### src/rtl/echo_tap_scheduler_if.sv
// echo_tap_scheduler_if: RAM port and output sample bundle for echo_tap_scheduler.
// Ports: mem_addr/mem_wdata/mem_we/mem_rdata (single-port delay-line RAM), out/out_valid (echo sample).
// master = scheduler side (drives RAM controls and output), slave = RAM/mixer side.
interface echo_tap_scheduler_if #(
   parameter int BITSIZE = 16,
   parameter int ADDR_W  = 14
);
   logic [ADDR_W-1:0]  mem_addr;
   logic [BITSIZE-1:0] mem_wdata;
   logic               mem_we;
   logic [BITSIZE-1:0] mem_rdata;
   logic [BITSIZE-1:0] out;
   logic               out_valid;

   modport master (
      output mem_addr, mem_wdata, mem_we, out, out_valid,
      input  mem_rdata
   );

   modport slave (
      input  mem_addr, mem_wdata, mem_we, out, out_valid,
      output mem_rdata
   );
endinterface

### src/rtl/echo_tap_scheduler.sv
// echo_tap_scheduler: per-frame delay-line sequencer; writes the new sample, reads TAPS delayed
// samples, MACs them with signed Q1.(BITSIZE-1) gains and emits one saturated echo sample per frame.
// Ports: clk/reset (async, active-high), lrclk (async frame clock), enable (0 = bypass), in (sample),
//        tap_offset/tap_gain (packed per-tap), bus (RAM port + out/out_valid), busy, overrun (sticky).
// Latency: out_valid TAPS+3 clks after the registered frame edge (1 clk in bypass).
// Option: define MEM_CLEAR_EN to zero the whole RAM after reset release (busy during the sweep).
module echo_tap_scheduler #(
   parameter int BITSIZE = 16,
   parameter int ADDR_W  = 14,
   parameter int TAPS    = 4
) (
   input  logic                      clk,
   input  logic                      reset,
   input  logic                      lrclk,
   input  logic                      enable,
   input  logic [BITSIZE-1:0]        in,
   input  logic [TAPS*ADDR_W-1:0]    tap_offset,
   input  logic [TAPS*BITSIZE-1:0]   tap_gain,
   echo_tap_scheduler_if.master      bus,
   output logic                      busy,
   output logic                      overrun
);

   localparam logic [2:0] IDLE   = 3'd0;
   localparam logic [2:0] WRITE  = 3'd1;
   localparam logic [2:0] READ   = 3'd2;
   localparam logic [2:0] DRAIN  = 3'd3;
   localparam logic [2:0] DONE   = 3'd4;
   localparam logic [2:0] BYPASS = 3'd5;
   localparam logic [2:0] CLEAR  = 3'd6;

   localparam int IDX_W = 3;
   localparam int ACC_W = 2*BITSIZE + 3;
   localparam logic signed [ACC_W-1:0] SAT_MAX = ACC_W'((2**(BITSIZE-1)) - 1);
   localparam logic signed [ACC_W-1:0] SAT_MIN = ACC_W'(-(2**(BITSIZE-1)));
   localparam logic [IDX_W-1:0] LAST_TAP = IDX_W'(TAPS - 1);

   logic [2:0]                 state;
   logic                       lr_s1, lr_s2, lr_s3;
   logic                       frame_start;
   logic [ADDR_W-1:0]          wr_ptr;
   logic [IDX_W-1:0]           tap_idx;
   logic [IDX_W-1:0]           mac_sel;
   logic                       mac_en;
   logic signed [ACC_W-1:0]    acc;
   logic signed [ACC_W-1:0]    acc_next;
   logic signed [ACC_W-1:0]    acc_shift;
   logic signed [2*BITSIZE-1:0] prod;
   logic signed [BITSIZE-1:0]  gain_sel;
   logic [BITSIZE-1:0]         sat_val;
   logic [IDX_W-1:0]           next_idx;
   logic [ADDR_W-1:0]          tap_addr;
`ifdef MEM_CLEAR_EN
   logic                       clear_pending;
   logic [ADDR_W:0]            clr_cnt;
`endif

   // rising edge of the synchronised frame clock
   assign frame_start = lr_s2 & ~lr_s3;
   assign busy        = (state != IDLE);

   // Address for the tap about to be issued: tap 0 right after WRITE, otherwise the next tap.
   // Offsets are read here, so a mid-frame change only affects taps not yet issued.
   always_comb begin
      next_idx = '0;
      if (state == READ && tap_idx != LAST_TAP)
         next_idx = tap_idx + IDX_W'(1);
      tap_addr = wr_ptr - tap_offset[int'(next_idx)*ADDR_W +: ADDR_W];
   end

   // MAC runs one cycle behind the read address because RAM data returns a clock later.
   always_comb begin
      gain_sel  = tap_gain[int'(mac_sel)*BITSIZE +: BITSIZE];
      prod      = $signed(bus.mem_rdata) * gain_sel;
      acc_next  = acc + {{(ACC_W-2*BITSIZE){prod[2*BITSIZE-1]}}, prod};
      acc_shift = acc_next >>> (BITSIZE-1);
      if (acc_shift > SAT_MAX)
         sat_val = SAT_MAX[BITSIZE-1:0];
      else if (acc_shift < SAT_MIN)
         sat_val = SAT_MIN[BITSIZE-1:0];
      else
         sat_val = acc_shift[BITSIZE-1:0];
   end

   always_ff @(posedge clk or posedge reset) begin
      if (reset) begin
         state         <= IDLE;
         lr_s1         <= 1'b0;
         lr_s2         <= 1'b0;
         lr_s3         <= 1'b0;
         wr_ptr        <= '0;
         tap_idx       <= '0;
         mac_sel       <= '0;
         mac_en        <= 1'b0;
         acc           <= '0;
         overrun       <= 1'b0;
         bus.mem_addr  <= '0;
         bus.mem_wdata <= '0;
         bus.mem_we    <= 1'b0;
         bus.out       <= '0;
         bus.out_valid <= 1'b0;
`ifdef MEM_CLEAR_EN
         clear_pending <= 1'b1;
         clr_cnt       <= '0;
`endif
      end else begin
         lr_s1 <= lrclk;
         lr_s2 <= lr_s1;
         lr_s3 <= lr_s2;

         bus.mem_we    <= 1'b0;
         bus.out_valid <= 1'b0;

         if (mac_en)
            acc <= acc_next;

         // A frame edge during the clear sweep is dropped silently; any other busy state flags it.
         if (frame_start && state != IDLE && state != CLEAR)
            overrun <= 1'b1;

         case (state)
            IDLE: begin
`ifdef MEM_CLEAR_EN
               if (clear_pending) begin
                  clear_pending <= 1'b0;
                  clr_cnt       <= '0;
                  state         <= CLEAR;
               end else
`endif
               if (frame_start) begin
                  if (enable) begin
                     bus.mem_we    <= 1'b1;
                     bus.mem_addr  <= wr_ptr;
                     bus.mem_wdata <= in;
                     state         <= WRITE;
                  end else begin
                     bus.out       <= in;
                     bus.out_valid <= 1'b1;
                     state         <= BYPASS;
                  end
               end
            end
            WRITE: begin
               acc          <= '0;
               tap_idx      <= '0;
               bus.mem_addr <= tap_addr;
               state        <= READ;
            end
            READ: begin
               mac_en  <= 1'b1;
               mac_sel <= tap_idx;
               if (tap_idx == LAST_TAP) begin
                  state <= DRAIN;
               end else begin
                  tap_idx      <= next_idx;
                  bus.mem_addr <= tap_addr;
               end
            end
            DRAIN: begin
               mac_en        <= 1'b0;
               bus.out       <= sat_val;
               bus.out_valid <= 1'b1;
               state         <= DONE;
            end
            DONE: begin
               wr_ptr <= wr_ptr + ADDR_W'(1);
               state  <= IDLE;
            end
            BYPASS: begin
               state <= IDLE;
            end
`ifdef MEM_CLEAR_EN
            CLEAR: begin
               if (clr_cnt == (ADDR_W+1)'(2**ADDR_W)) begin
                  state <= IDLE;
               end else begin
                  bus.mem_we    <= 1'b1;
                  bus.mem_addr  <= clr_cnt[ADDR_W-1:0];
                  bus.mem_wdata <= '0;
                  clr_cnt       <= clr_cnt + (ADDR_W+1)'(1);
               end
            end
`endif
            default: state <= IDLE;
         endcase
      end
   end

endmodule

### src/flat_wrapper.sv
// flat-port wrapper written by rule: the top's interface ports become plain ports
module echo_tap_scheduler_flat 
#(
   parameter int BITSIZE = 16,
   parameter int ADDR_W  = 14,
   parameter int TAPS    = 4
)
  (clk, reset, lrclk, enable, in, tap_offset, tap_gain, busy, overrun, bus_mem_addr, bus_mem_wdata, bus_mem_we, bus_out, bus_out_valid, bus_mem_rdata);
  echo_tap_scheduler_if #(.BITSIZE(BITSIZE), .ADDR_W(ADDR_W)) bus_i ();
  input  logic clk;
  input  logic reset;
  input  logic lrclk;
  input  logic enable;
  input  logic [BITSIZE-1:0] in;
  input  logic [TAPS*ADDR_W-1:0] tap_offset;
  input  logic [TAPS*BITSIZE-1:0] tap_gain;
  output logic busy;
  output logic overrun;
  output wire logic [$bits(bus_i.mem_addr)-1:0] bus_mem_addr;
  output wire logic [$bits(bus_i.mem_wdata)-1:0] bus_mem_wdata;
  output wire logic [$bits(bus_i.mem_we)-1:0] bus_mem_we;
  output wire logic [$bits(bus_i.out)-1:0] bus_out;
  output wire logic [$bits(bus_i.out_valid)-1:0] bus_out_valid;
  input wire logic [$bits(bus_i.mem_rdata)-1:0] bus_mem_rdata;
  assign bus_mem_addr = bus_i.mem_addr;
  assign bus_mem_wdata = bus_i.mem_wdata;
  assign bus_mem_we = bus_i.mem_we;
  assign bus_out = bus_i.out;
  assign bus_out_valid = bus_i.out_valid;
  assign bus_i.mem_rdata = bus_mem_rdata;
  echo_tap_scheduler #(.BITSIZE(BITSIZE), .ADDR_W(ADDR_W), .TAPS(TAPS)) u_core (.clk(clk), .reset(reset), .lrclk(lrclk), .enable(enable), .in(in), .tap_offset(tap_offset), .tap_gain(tap_gain), .bus(bus_i), .busy(busy), .overrun(overrun));
endmodule
### config.mk
export PLATFORM = asap7
export DESIGN_NAME = echo_tap_scheduler_flat
export DESIGN_NICKNAME = d
export VERILOG_FILES = /design/src/rtl/echo_tap_scheduler_if.sv /design/src/rtl/echo_tap_scheduler.sv /design/src/flat_wrapper.sv
export SDC_FILE = /design/constraint.sdc
export NUM_CORES = 1
export LEC_CHECK = 0
export BUFFER_PORTS_ARGS = -buffer_cell BUFx2_ASAP7_75t_R
export CELL_PAD_IN_SITES_DETAIL_PLACEMENT = 0
export CELL_PAD_IN_SITES_GLOBAL_PLACEMENT = 2
export CORE_ASPECT_RATIO = 2
export CORE_UTILIZATION = 43
export CORNER = BC
export CTS_CLUSTER_DIAMETER = 40
export DETAILED_ROUTE_END_ITERATION = 10
export PLACE_DENSITY_LB_ADDON = 0.1
export SYNTH_ARGS = -nofsm -noshare
export SYNTH_HDL_FRONTEND = slang
export SYNTH_SLANG_ARGS = --single-unit
### constraint.sdc
# times in ps, capacitances in fF
create_clock -name clk -period 3240 [get_ports clk]
set_input_delay 648 -clock clk [delete_from_list [all_inputs] [get_ports clk]]
set_output_delay 648 -clock clk [all_outputs]
set_load 0.5 [all_outputs]
==> metrics.md, run 1 <==
| Metric | Value |
|---|---|
| # diodes | `0` |
| IO Pins | `206` |
| Final setup TNS | `0 ps` |
| Estimated wirelength of the detail-placed design | `5560 um` |
| Wire length on M2 | `2100 um` |
| Largest net degree at the start of global routing | `64` |
| Synth top cells by count | `INVx1, FAx1, AND2x2, AND3x1, XNOR2x2` |
| DRT Pass-1 Iters | `4` |
| Post-route minimum period | `1640 ps` |
| Post-cts sizing count | `0` |
| Final setup viols | `0` |
| WL/cell | `2.22 um` |
| Clock sinks | `111` |
| GRT Total Usage | `0.103` |
| Worst-Skew Late Latency | `51 ps` |
| Final hold vios | `0` |
| First-pass GRT wire length | `10300 um` |
| M3 WL | `3890 um` |
| Via count | `20100` |
| Core area | `656 um^2` |
| Top cells by area, synth | `FAx1, DFFASRHQNx1, XNOR2x2, INVx1, AND2x2` |
| Worst slew margin | `0.200` |
| Synthesis Warnings | `1` |
| Max Slew Vio Count | `0` |
| Slowest cell on the critical path | `FAx1` |
| CP max stage delay | `63 ps` |
| Detail Route Antenna Nets | `0` |
| Synth Area per Inst | `0.116 um^2` |
| Nets | `3052` |
| Maximum root-to-sink buffer count | `2` |
| Critical path endpoint category | `register` |
| Vias/cell | `6.87` |
| Depth of the CTS H-tree | `3` |
| DRT iter0 DRCs | `406` |
| Max Cap Viol | `0` |
| Post-synthesis sequential area ratio | `0.147` |
| Final instance count without filler cells | `2931` |
| CTS tree | `built` |
| Post-synthesis async set-or-reset flop share | `1.00` |
| Post-placement cell count | `2915` |
| WS Path Type | `input pin to register` |
| Reg2Reg Depth | `36` |
| Die height | `38.4 um` |
| Clock transition at the registers of the reported paths | `11 ps` |
| FF-to-FF Start | `u_core.mac_sel[2]$_DFFE_PP0P_` |
| Register area | `42.1 um^2` |
| Site Rows | `134` |
| Unrepaired setup endpoints after global routing | `no` |
| DP Area | `303 um^2` |
| Top cell by count, worst path | `OA21x2` |
| Post-Route WL | `6510 um` |
| Mapped Cells | `2463` |
| Clock skew | `6.27 ps` |
| GP Congestion | `0.576` |
| Area of the multi-input gates | `211 um^2` |
| FMAX | `0.610 GHz` |
| Worst path required time | `3271 ps` |
| Grt ovf | `0` |
| CP Max Fanout | `21` |
| Synth top area share | `0.170` |
| #FFs+latches synth | `111` |
| Post-CTS setup buffers | `0` |
| Mapped Area | `286 um^2` |
| Reg2reg end | `u_core.bus.out[4]$_DFFE_PP0P_` |
| CTS Root Cell | `BUFx8` |
| Setup crit start | `tap_gain[18]` |
| Die width | `20.2 um` |
| Measured slew at the worst slew-check pin | `256 ps` |
| Final instance area | `307 um^2` |
| CP endpoint | `u_core.bus.out[4]$_DFFE_PP0P_` |
| Vias in the first global route | `19900` |
| Min-Delay Path Class | `register to register` |
| Synth area leader | `FAx1` |
| Port bufs | `205` |
| # DRC | `0` |
| Post-CTS Hold Buffers | `0` |
| Post-synth top flop | `DFFASRHQNx1` |
| Reg2Reg Setup Slack | `1984 ps` |
| DR WL M4 | `281 um` |
| Synth-to-Final Area Change | `7.59%` |
| Die area | `777 um^2` |
| Status | `finished, final reports clean` |
| Number of unique standard cell types used by synthesis | `50` |
| Num CTS Buffers | `9` |
| Post-route clock period utilization | `0.506` |
| Crit path DAT | `1671 ps` |
| Setup crit start kind | `input pin` |
| Most frequent cell after synthesis | `INVx1` |
| Initial Utilization | `0.435` |
| Share of cells above drive strength 1 | `0.370` |
| Layout fillers | `3702` |
[critical path: cells and delay by family]
kind                     cells  cell delay, ps
AO/OA/AOI/OAI               14             323
XOR/XNOR                     5             147
AND/OR/NAND/NOR             10             270
adder cells (fa/ha/maj)      6             234
buffers and inverters        3              32
[registers in the layout, summed over array words and instances (netlist names), 3 cells and up]
register / count
u_core.tap_idx: 3
u_core.state: 3
u_core.wr_ptr: 14
u_core.mac_sel: 3
u_core.bus.out: 16
u_core.bus.mem_wdata: 16
u_core.bus.mem_addr: 14
u_core.acc: 35
[kinds of logic after synthesis]
logic type | Yosys count | synth area share
buffers and inverters | 646 | 0.115
and+or+nand+nor | 730 | 0.229
DFF | 111 | 0.147
other | 1 | 0.000153
AOI/OAI and AO/OA | 437 | 0.177
adders and majority gates | 310 | 0.203
xor gates and xnor gates | 228 | 0.128
[layout by cell type, fill, tap and decap left out, types with 70 or more instances in the layout]
| cell type | instances |
|---|---|
| NOR2x1 | 84 |
| NAND2x1 | 113 |
| MAJx2 | 72 |
| DFFASRHQNx1 | 111 |
| FAx1 | 238 |
| OA21x2 | 77 |
| XOR2x2 | 70 |
| AND3x1 | 153 |
| TIEHIx1 | 111 |
| AND2x2 | 231 |
| AO21x1 | 138 |
| BUFx2 | 206 |
| INVx1 | 505 |
| XNOR2x2 | 153 |
| OA211x2 | 72 |
[worst min-delay path by stage]
stage | cells after the start | slack (ps) | from | to
after global routing | 1 | 33 | u_core.lr_s1$_DFF_PP0_ | u_core.lr_s2$_DFF_PP0_
final | 1 | 32 | u_core.lr_s1$_DFF_PP0_ | u_core.lr_s2$_DFF_PP0_
after detailed placement | 1 | 32 | u_core.lr_s1$_DFF_PP0_ | u_core.lr_s2$_DFF_PP0_
after global placement | 1 | 32 | u_core.lr_s1$_DFF_PP0_ | u_core.lr_s2$_DFF_PP0_
after CTS | 1 | 32 | u_core.lr_s1$_DFF_PP0_ | u_core.lr_s2$_DFF_PP0_
after floorplan | 1 | 31 | u_core.lr_s1$_DFF_PP0_ | u_core.lr_s2$_DFF_PP0_
[stage by stage]
step	utilization	setup slack, ps	hold slack, ps
floorplan	-	1643	30.8
global placement	0.462	1568	31.9
detailed placement	0.462	1557	32.0
CTS	0.468	1605	32.1
global route	0.468	1569	33.2
finish	0.468	1600	31.9
[per-layer routing]
layer  up-vias  share of wire  global-route usage
M1        7544              -                   -
M2       11700           0.32               0.194
M3         755           0.60               0.259
M4         109          0.043             0.00884
M5           2          0.036              0.0258
M6           2              0                   0
M7           -              0                   0
[area by class of cell]
cell class                 instances  share of cell area
clock buffer                      10             0.00916
sequential                       111               0.137
inverter                         509              0.0727
multi-input combinational       1705               0.686
tap                              268              0.0254
clock inverter                     6             0.00399
tie                              111              0.0158
timing repair buffer             211              0.0504
Power of run 1 is left out: the tool's default activity adds up to more than one toggle a clock period on the data nets, which glitch-free logic cannot reach.
==> run 2, diff against run 1 <==
- CORE_UTILIZATION: 43 -> 40
- clock period: 3240 -> 1710 ps (I/O delays scaled with it)
==> run 2 against run 1 <==
  * Register-to-register slack worse by 1500 ps
  * Core utilization is 3.2 points lower
  * Count of clock-buffer cells in the layout stayed put
  * Final cell count is 0.38% higher
  * Via count is 1.3% higher
  * Sequential share of layout area hardly changed
  * Setup slack worse by 1200 ps
  * Flip-flop and latch count stayed put
  * Final area is 0.32% higher
  * Wire length is 5.6% higher
  * Largest cell class unchanged
==> metrics.md, run 2 (synthesized netlist as in run 1, its figures left out) <==
| Metric | Value |
|---|---|
| Status | `finished, final reports clean` |
| Most flops, register | `u_core.acc` |
| Final setup TNS | `0 ps` |
| Grt ovf | `0` |
| CP Max Fanout | `21` |
| CP max stage delay | `65 ps` |
| Final hold vios | `0` |
| GRT Total Usage | `0.101` |
| WL/cell | `2.34 um` |
| Most common cell after layout, fill and taps aside | `INVx1` |
| Nets | `3053` |
| Unrepaired setup endpoints after global routing | `no` |
| Crit path DAT | `1368 ps` |
| CTS tree | `built` |
| Largest net degree at the start of global routing | `112` |
| IO Pins | `206` |
| Clock sinks | `111` |
| Post-CTS setup buffers | `0` |
| Core area | `707 um^2` |
| Top cell by count, worst path | `OA21x2` |
| Vias in the first global route | `20100` |
| DRT Pass-1 Iters | `4` |
| Worst-Skew Late Latency | `51 ps` |
| Slowest cell on the critical path | `FAx1` |
| Depth of the CTS H-tree | `3` |
| Die width | `20.9 um` |
| Maximum root-to-sink buffer count | `2` |
| Post-CTS Hold Buffers | `0` |
| Post-route clock period utilization | `0.782` |
| Worst path required time | `1742 ps` |
| Critical path endpoint category | `register` |
| Port bufs | `205` |
| Clock skew | `5.92 ps` |
| Worst slew margin | `0.0508` |
| # diodes | `0` |
| # DRC | `0` |
| Measured slew at the worst slew-check pin | `304 ps` |
| Via count | `20400` |
| DP Area | `304 um^2` |
| Final setup viols | `0` |
| Clock transition at the registers of the reported paths | `13 ps` |
| Detail Route Antenna Nets | `0` |
| Final instance area | `308 um^2` |
| Num CTS Buffers | `9` |
| Max Cap Viol | `0` |
| Site Rows | `139` |
| Share of cells above drive strength 1 | `0.370` |
| Die height | `39.8 um` |
| WS Path Type | `input pin to register` |
| Post-cts sizing count | `0` |
| Max Slew Vio Count | `0` |
| Vias/cell | `6.93` |
| CTS Root Cell | `BUFx8` |
| Max reg flops | `35` |
| Die area | `831 um^2` |
| Setup crit start kind | `input pin` |
| Synth-to-Final Area Change | `7.93%` |
| Min-Delay Path Class | `register to register` |
| Most frequent cells in the layout | `INVx1, FAx1, AND2x2` |
| Post-Route WL | `6870 um` |
| DRT iter0 DRCs | `457` |
| Post-route minimum period | `1337 ps` |
| Regs by FF count | `u_core.acc: 35 flops, u_core.bus.mem_wdata: 16 flops, u_core.bus.out: 16 flops` |
| First-pass GRT wire length | `10600 um` |
| FMAX | `0.748 GHz` |
| Estimated wirelength of the detail-placed design | `5770 um` |
| Initial Utilization | `0.404` |
| GP Congestion | `0.582` |
==> run 2: cell count changes in the layout (fill, tap and decap cells not counted), moves of 2 or more <==
cell and change:
BUFx3 -2, CKINVDCx5p33 -2, INVx5 +2, CKINVDCx6p67 +2, BUFx6f +2
==> run 2: metal layers <==
layer  wire [um]  global-route usage  vias up
M7             0                   0        -
M6             0                   0        0
M5           243              0.0234        0
M4           286             0.00938      149
M3          4170               0.257      756
M2          2170               0.188    11900
M1             -                   -     7547
==> run 2: final timing paths <==
kind	slack, ps	to	startpoint	depth (start not counted)
max reg2reg	519	u_core.bus.out[11]$_DFFE_PP0P_	u_core.mac_sel[0]$_DFFE_PP0P_	37
min reg2reg	32	u_core.lr_s2$_DFF_PP0_	u_core.lr_s1$_DFF_PP0_	1
min in group asynchronous	310	u_core.bus.mem_wdata[13]$_DFFE_PP0P_	reset	3
min	32	u_core.lr_s2$_DFF_PP0_	u_core.lr_s1$_DFF_PP0_	1
max	373	u_core.bus.out[11]$_DFFE_PP0P_	tap_gain[2]	38
max in group asynchronous	1300	u_core.bus.mem_addr[9]$_DFFE_PP0P_	reset	4
==> run 2: cell type report <==
type | instances | area [um^2]
clock buffer | 10 | 2.97
inverter | 509 | 22.3
sequential | 111 | 42.1
tie | 111 | 4.86
timing repair buffer | 212 | 15.9
fill | 3950 | 399
multi-input combinational | 1705 | 211
tap | 278 | 8.11
clock inverter | 6 | 1.33
==> run 2: stage by stage <==
| step | utilization | cells | worst slack [ps] | hold WS [ps] |
|---|---|---|---|---|
| final | 0.436 | 2942 | 373 | 31.9 |
| after global routing | 0.436 | 2942 | 341 | 33.2 |
| after CTS | 0.435 | 2941 | 377 | 32.3 |
| after detailed placement | 0.429 | 2925 | 328 | 31.7 |
| after global placement | 0.429 | 2925 | 347 | 32.0 |
| after floorplan | - | 2573 | 419 | 30.8 |
==> run 2: critical path: cells and delay by family <==
kind	cells	cell delay (ps)
AO/OA/AOI/OAI	14	324
AND/OR/NAND/NOR	10	270
adder cells (fa/ha/maj)	6	236
XOR/XNOR	5	148
buffers and inverters	3	32
Power of run 2 is left out for the same reason.
==> run 3, diff against run 2 <==
- CORE_UTILIZATION: 40 -> 36
- clock period: 1710 -> 1170 ps (I/O delays scaled with it)
==> run 3 against run 2 <==
  * Wire length is 2.1% higher
  * Final area increased by 1.1%
  * Global-route usage shrank 0.77 points
  * Via count rose by 0.25%
  * Final cell count is 1.8% higher
  * Setup slack got worse by 330 ps
==> metrics.md, run 3 (synthesized netlist as in run 1, its figures left out) <==
| Metric | Value |
|---|---|
| Status | `finished, final reports clean` |
| Die height | `41.8 um` |
| Post-cts sizing count | `0` |
| CTS Root Cell | `BUFx8` |
| Final setup TNS | `0 ps` |
| Post-route minimum period | `1122 ps` |
| Post-Route WL | `7010 um` |
| # DRC | `0` |
| CP max stage delay | `64 ps` |
| Most common cell after layout, fill and taps aside | `INVx1` |
| Site Rows | `147` |
| Post-CTS setup buffers | `0` |
| Worst Hold Launch | `u_core.lr_s1$_DFF_PP0_` |
| Max Cap Viol | `0` |
| IO Pins | `206` |
| Detail Route Antenna Nets | `0` |
| Post-route clock period utilization | `0.959` |
| GP Congestion | `0.566` |
| Unrepaired setup endpoints after global routing | `no` |
| DRT iter0 DRCs | `440` |
| Worst-Skew Late Latency | `51 ps` |
| CP Max Fanout | `15` |
| Worst Hold Depth | `1` |
| Vias/cell | `6.83` |
| Final hold vios | `0` |
| Final setup viols | `0` |
| Measured slew at the worst slew-check pin | `291 ps` |
| Die area | `917 um^2` |
| Reg2reg end | `u_core.bus.out[2]$_DFFE_PP0P_` |
| Max Slew Vio Count | `0` |
| Die width | `21.9 um` |
| # diodes | `0` |
| Maximum root-to-sink buffer count | `2` |
| Largest net degree at the start of global routing | `101` |
| Core area | `789 um^2` |
| Slowest cell on the critical path | `FAx1` |
| Max reg flops | `35` |
| Nets | `3089` |
| DRT Pass-1 Iters | `4` |
| Clock skew | `5.71 ps` |
| Grt ovf | `0` |
| Post-CTS Hold Buffers | `0` |
| WL/cell | `2.34 um` |
| FMAX | `0.891 GHz` |
| Most flops, register | `u_core.acc` |
| FF-to-FF Start | `u_core.mac_sel[0]$_DFFE_PP0P_` |
| Clock transition at the registers of the reported paths | `11 ps` |
| Synth-to-Final Area Change | `9.11%` |
| Crit path DAT | `1154 ps` |
| Estimated wirelength of the detail-placed design | `5990 um` |
| Initial Utilization | `0.362` |
| Regs by FF count | `u_core.acc: 35 flops, u_core.bus.mem_wdata: 16 flops, u_core.bus.out: 16 flops` |
| Min-Delay Path Class | `register to register` |
| GRT Total Usage | `0.0928` |
| Setup crit start kind | `input pin` |
| Clock sinks | `111` |
| Reg2Reg Depth | `37` |
| Via count | `20400` |
| Most frequent cells in the layout | `INVx1, FAx1, AND2x2` |
| Num CTS Buffers | `9` |
| Worst path required time | `1202 ps` |
| CTS tree | `built` |
| Worst slew margin | `0.0909` |
| Port bufs | `205` |
| WHS Endpoint | `u_core.lr_s2$_DFF_PP0_` |
| First-pass GRT wire length | `10900 um` |
| Share of cells above drive strength 1 | `0.378` |
| Critical path endpoint category | `register` |
| WS Path Type | `input pin to register` |
| Reg2Reg Setup Slack | `84 ps` |
| Depth of the CTS H-tree | `3` |
| Vias in the first global route | `20000` |
## run 3: cell count changes in the layout (fill, tap and decap cells not counted)
cell          previous run  this run
CKINVDCx5p33             1         2
BUFx3                    4        38
CKINVDCx6p67             2         1
BUFx16f                  9         8
BUFx6f                   2         5
BUFx12                   1         0
INVx3                    0         1
## run 3: routing by layer
| metal | routed length (um) | GRT usage | part of all wire | vias to the layer above |
|---|---|---|---|---|
| M4 | 277 | 0.00859 | 0.040 | 113 |
| M1 | - | - | - | 7618 |
| M7 | 0 | 0 | 0 | - |
| M2 | 2340 | 0.179 | 0.33 | 12100 |
| M6 | 0 | 0 | 0 | 0 |
| M5 | 187 | 0.0189 | 0.027 | 0 |
| M3 | 4210 | 0.234 | 0.60 | 659 |
## run 3: final cells by class
type,count,area (um^2)
Fill cell,4344,477
Multi-Input combinational cell,1705,211
Sequential cell,111,42.1
Inverter,509,22.3
Timing Repair Buffer,248,19.0
Tap cell,294,8.57
Tie cell,111,4.86
Clock buffer,9,2.74
Clock inverter,7,1.37
## run 3: worst max-delay path by stage
stage | endpoint | cells past startpoint | start
after detailed placement | u_core.bus.out[10]$_DFFE_PP0P_ | 38 | tap_gain[22]
after global placement | u_core.bus.out[2]$_DFFE_PP0P_ | 37 | tap_gain[2]
after CTS | u_core.bus.out[2]$_DFFE_PP0P_ | 38 | tap_gain[22]
after floorplan | u_core.bus.out[2]$_DFFE_PP0P_ | 39 | tap_gain[1]
final | u_core.bus.out[2]$_DFFE_PP0P_ | 38 | tap_gain[22]
after global routing | u_core.bus.out[2]$_DFFE_PP0P_ | 38 | tap_gain[15]
## run 3: worst max-delay path: cells and delay by family
family                   cells  cell delay [ps]
XOR/XNOR                     2               58
AO/OA/AOI/OAI               12              256
buffers and inverters        8              119
adder cells (fa/ha/maj)      6              230
AND/OR/NAND/NOR             10              243
## run 3: metrics by stage
step	area, um^2	hold slack, ps	setup slack (ps)	util	instances
global placement	307	32.0	11.5	0.390	2978
finish	312	31.9	48.0	0.395	2994
floorplan	290	30.8	4.54	-	2573
CTS	312	32.5	52.3	0.395	2994
detailed placement	307	31.5	1.89	0.390	2978
global route	312	33.0	10.1	0.395	2994
Power of run 3 is left out for the same reason.
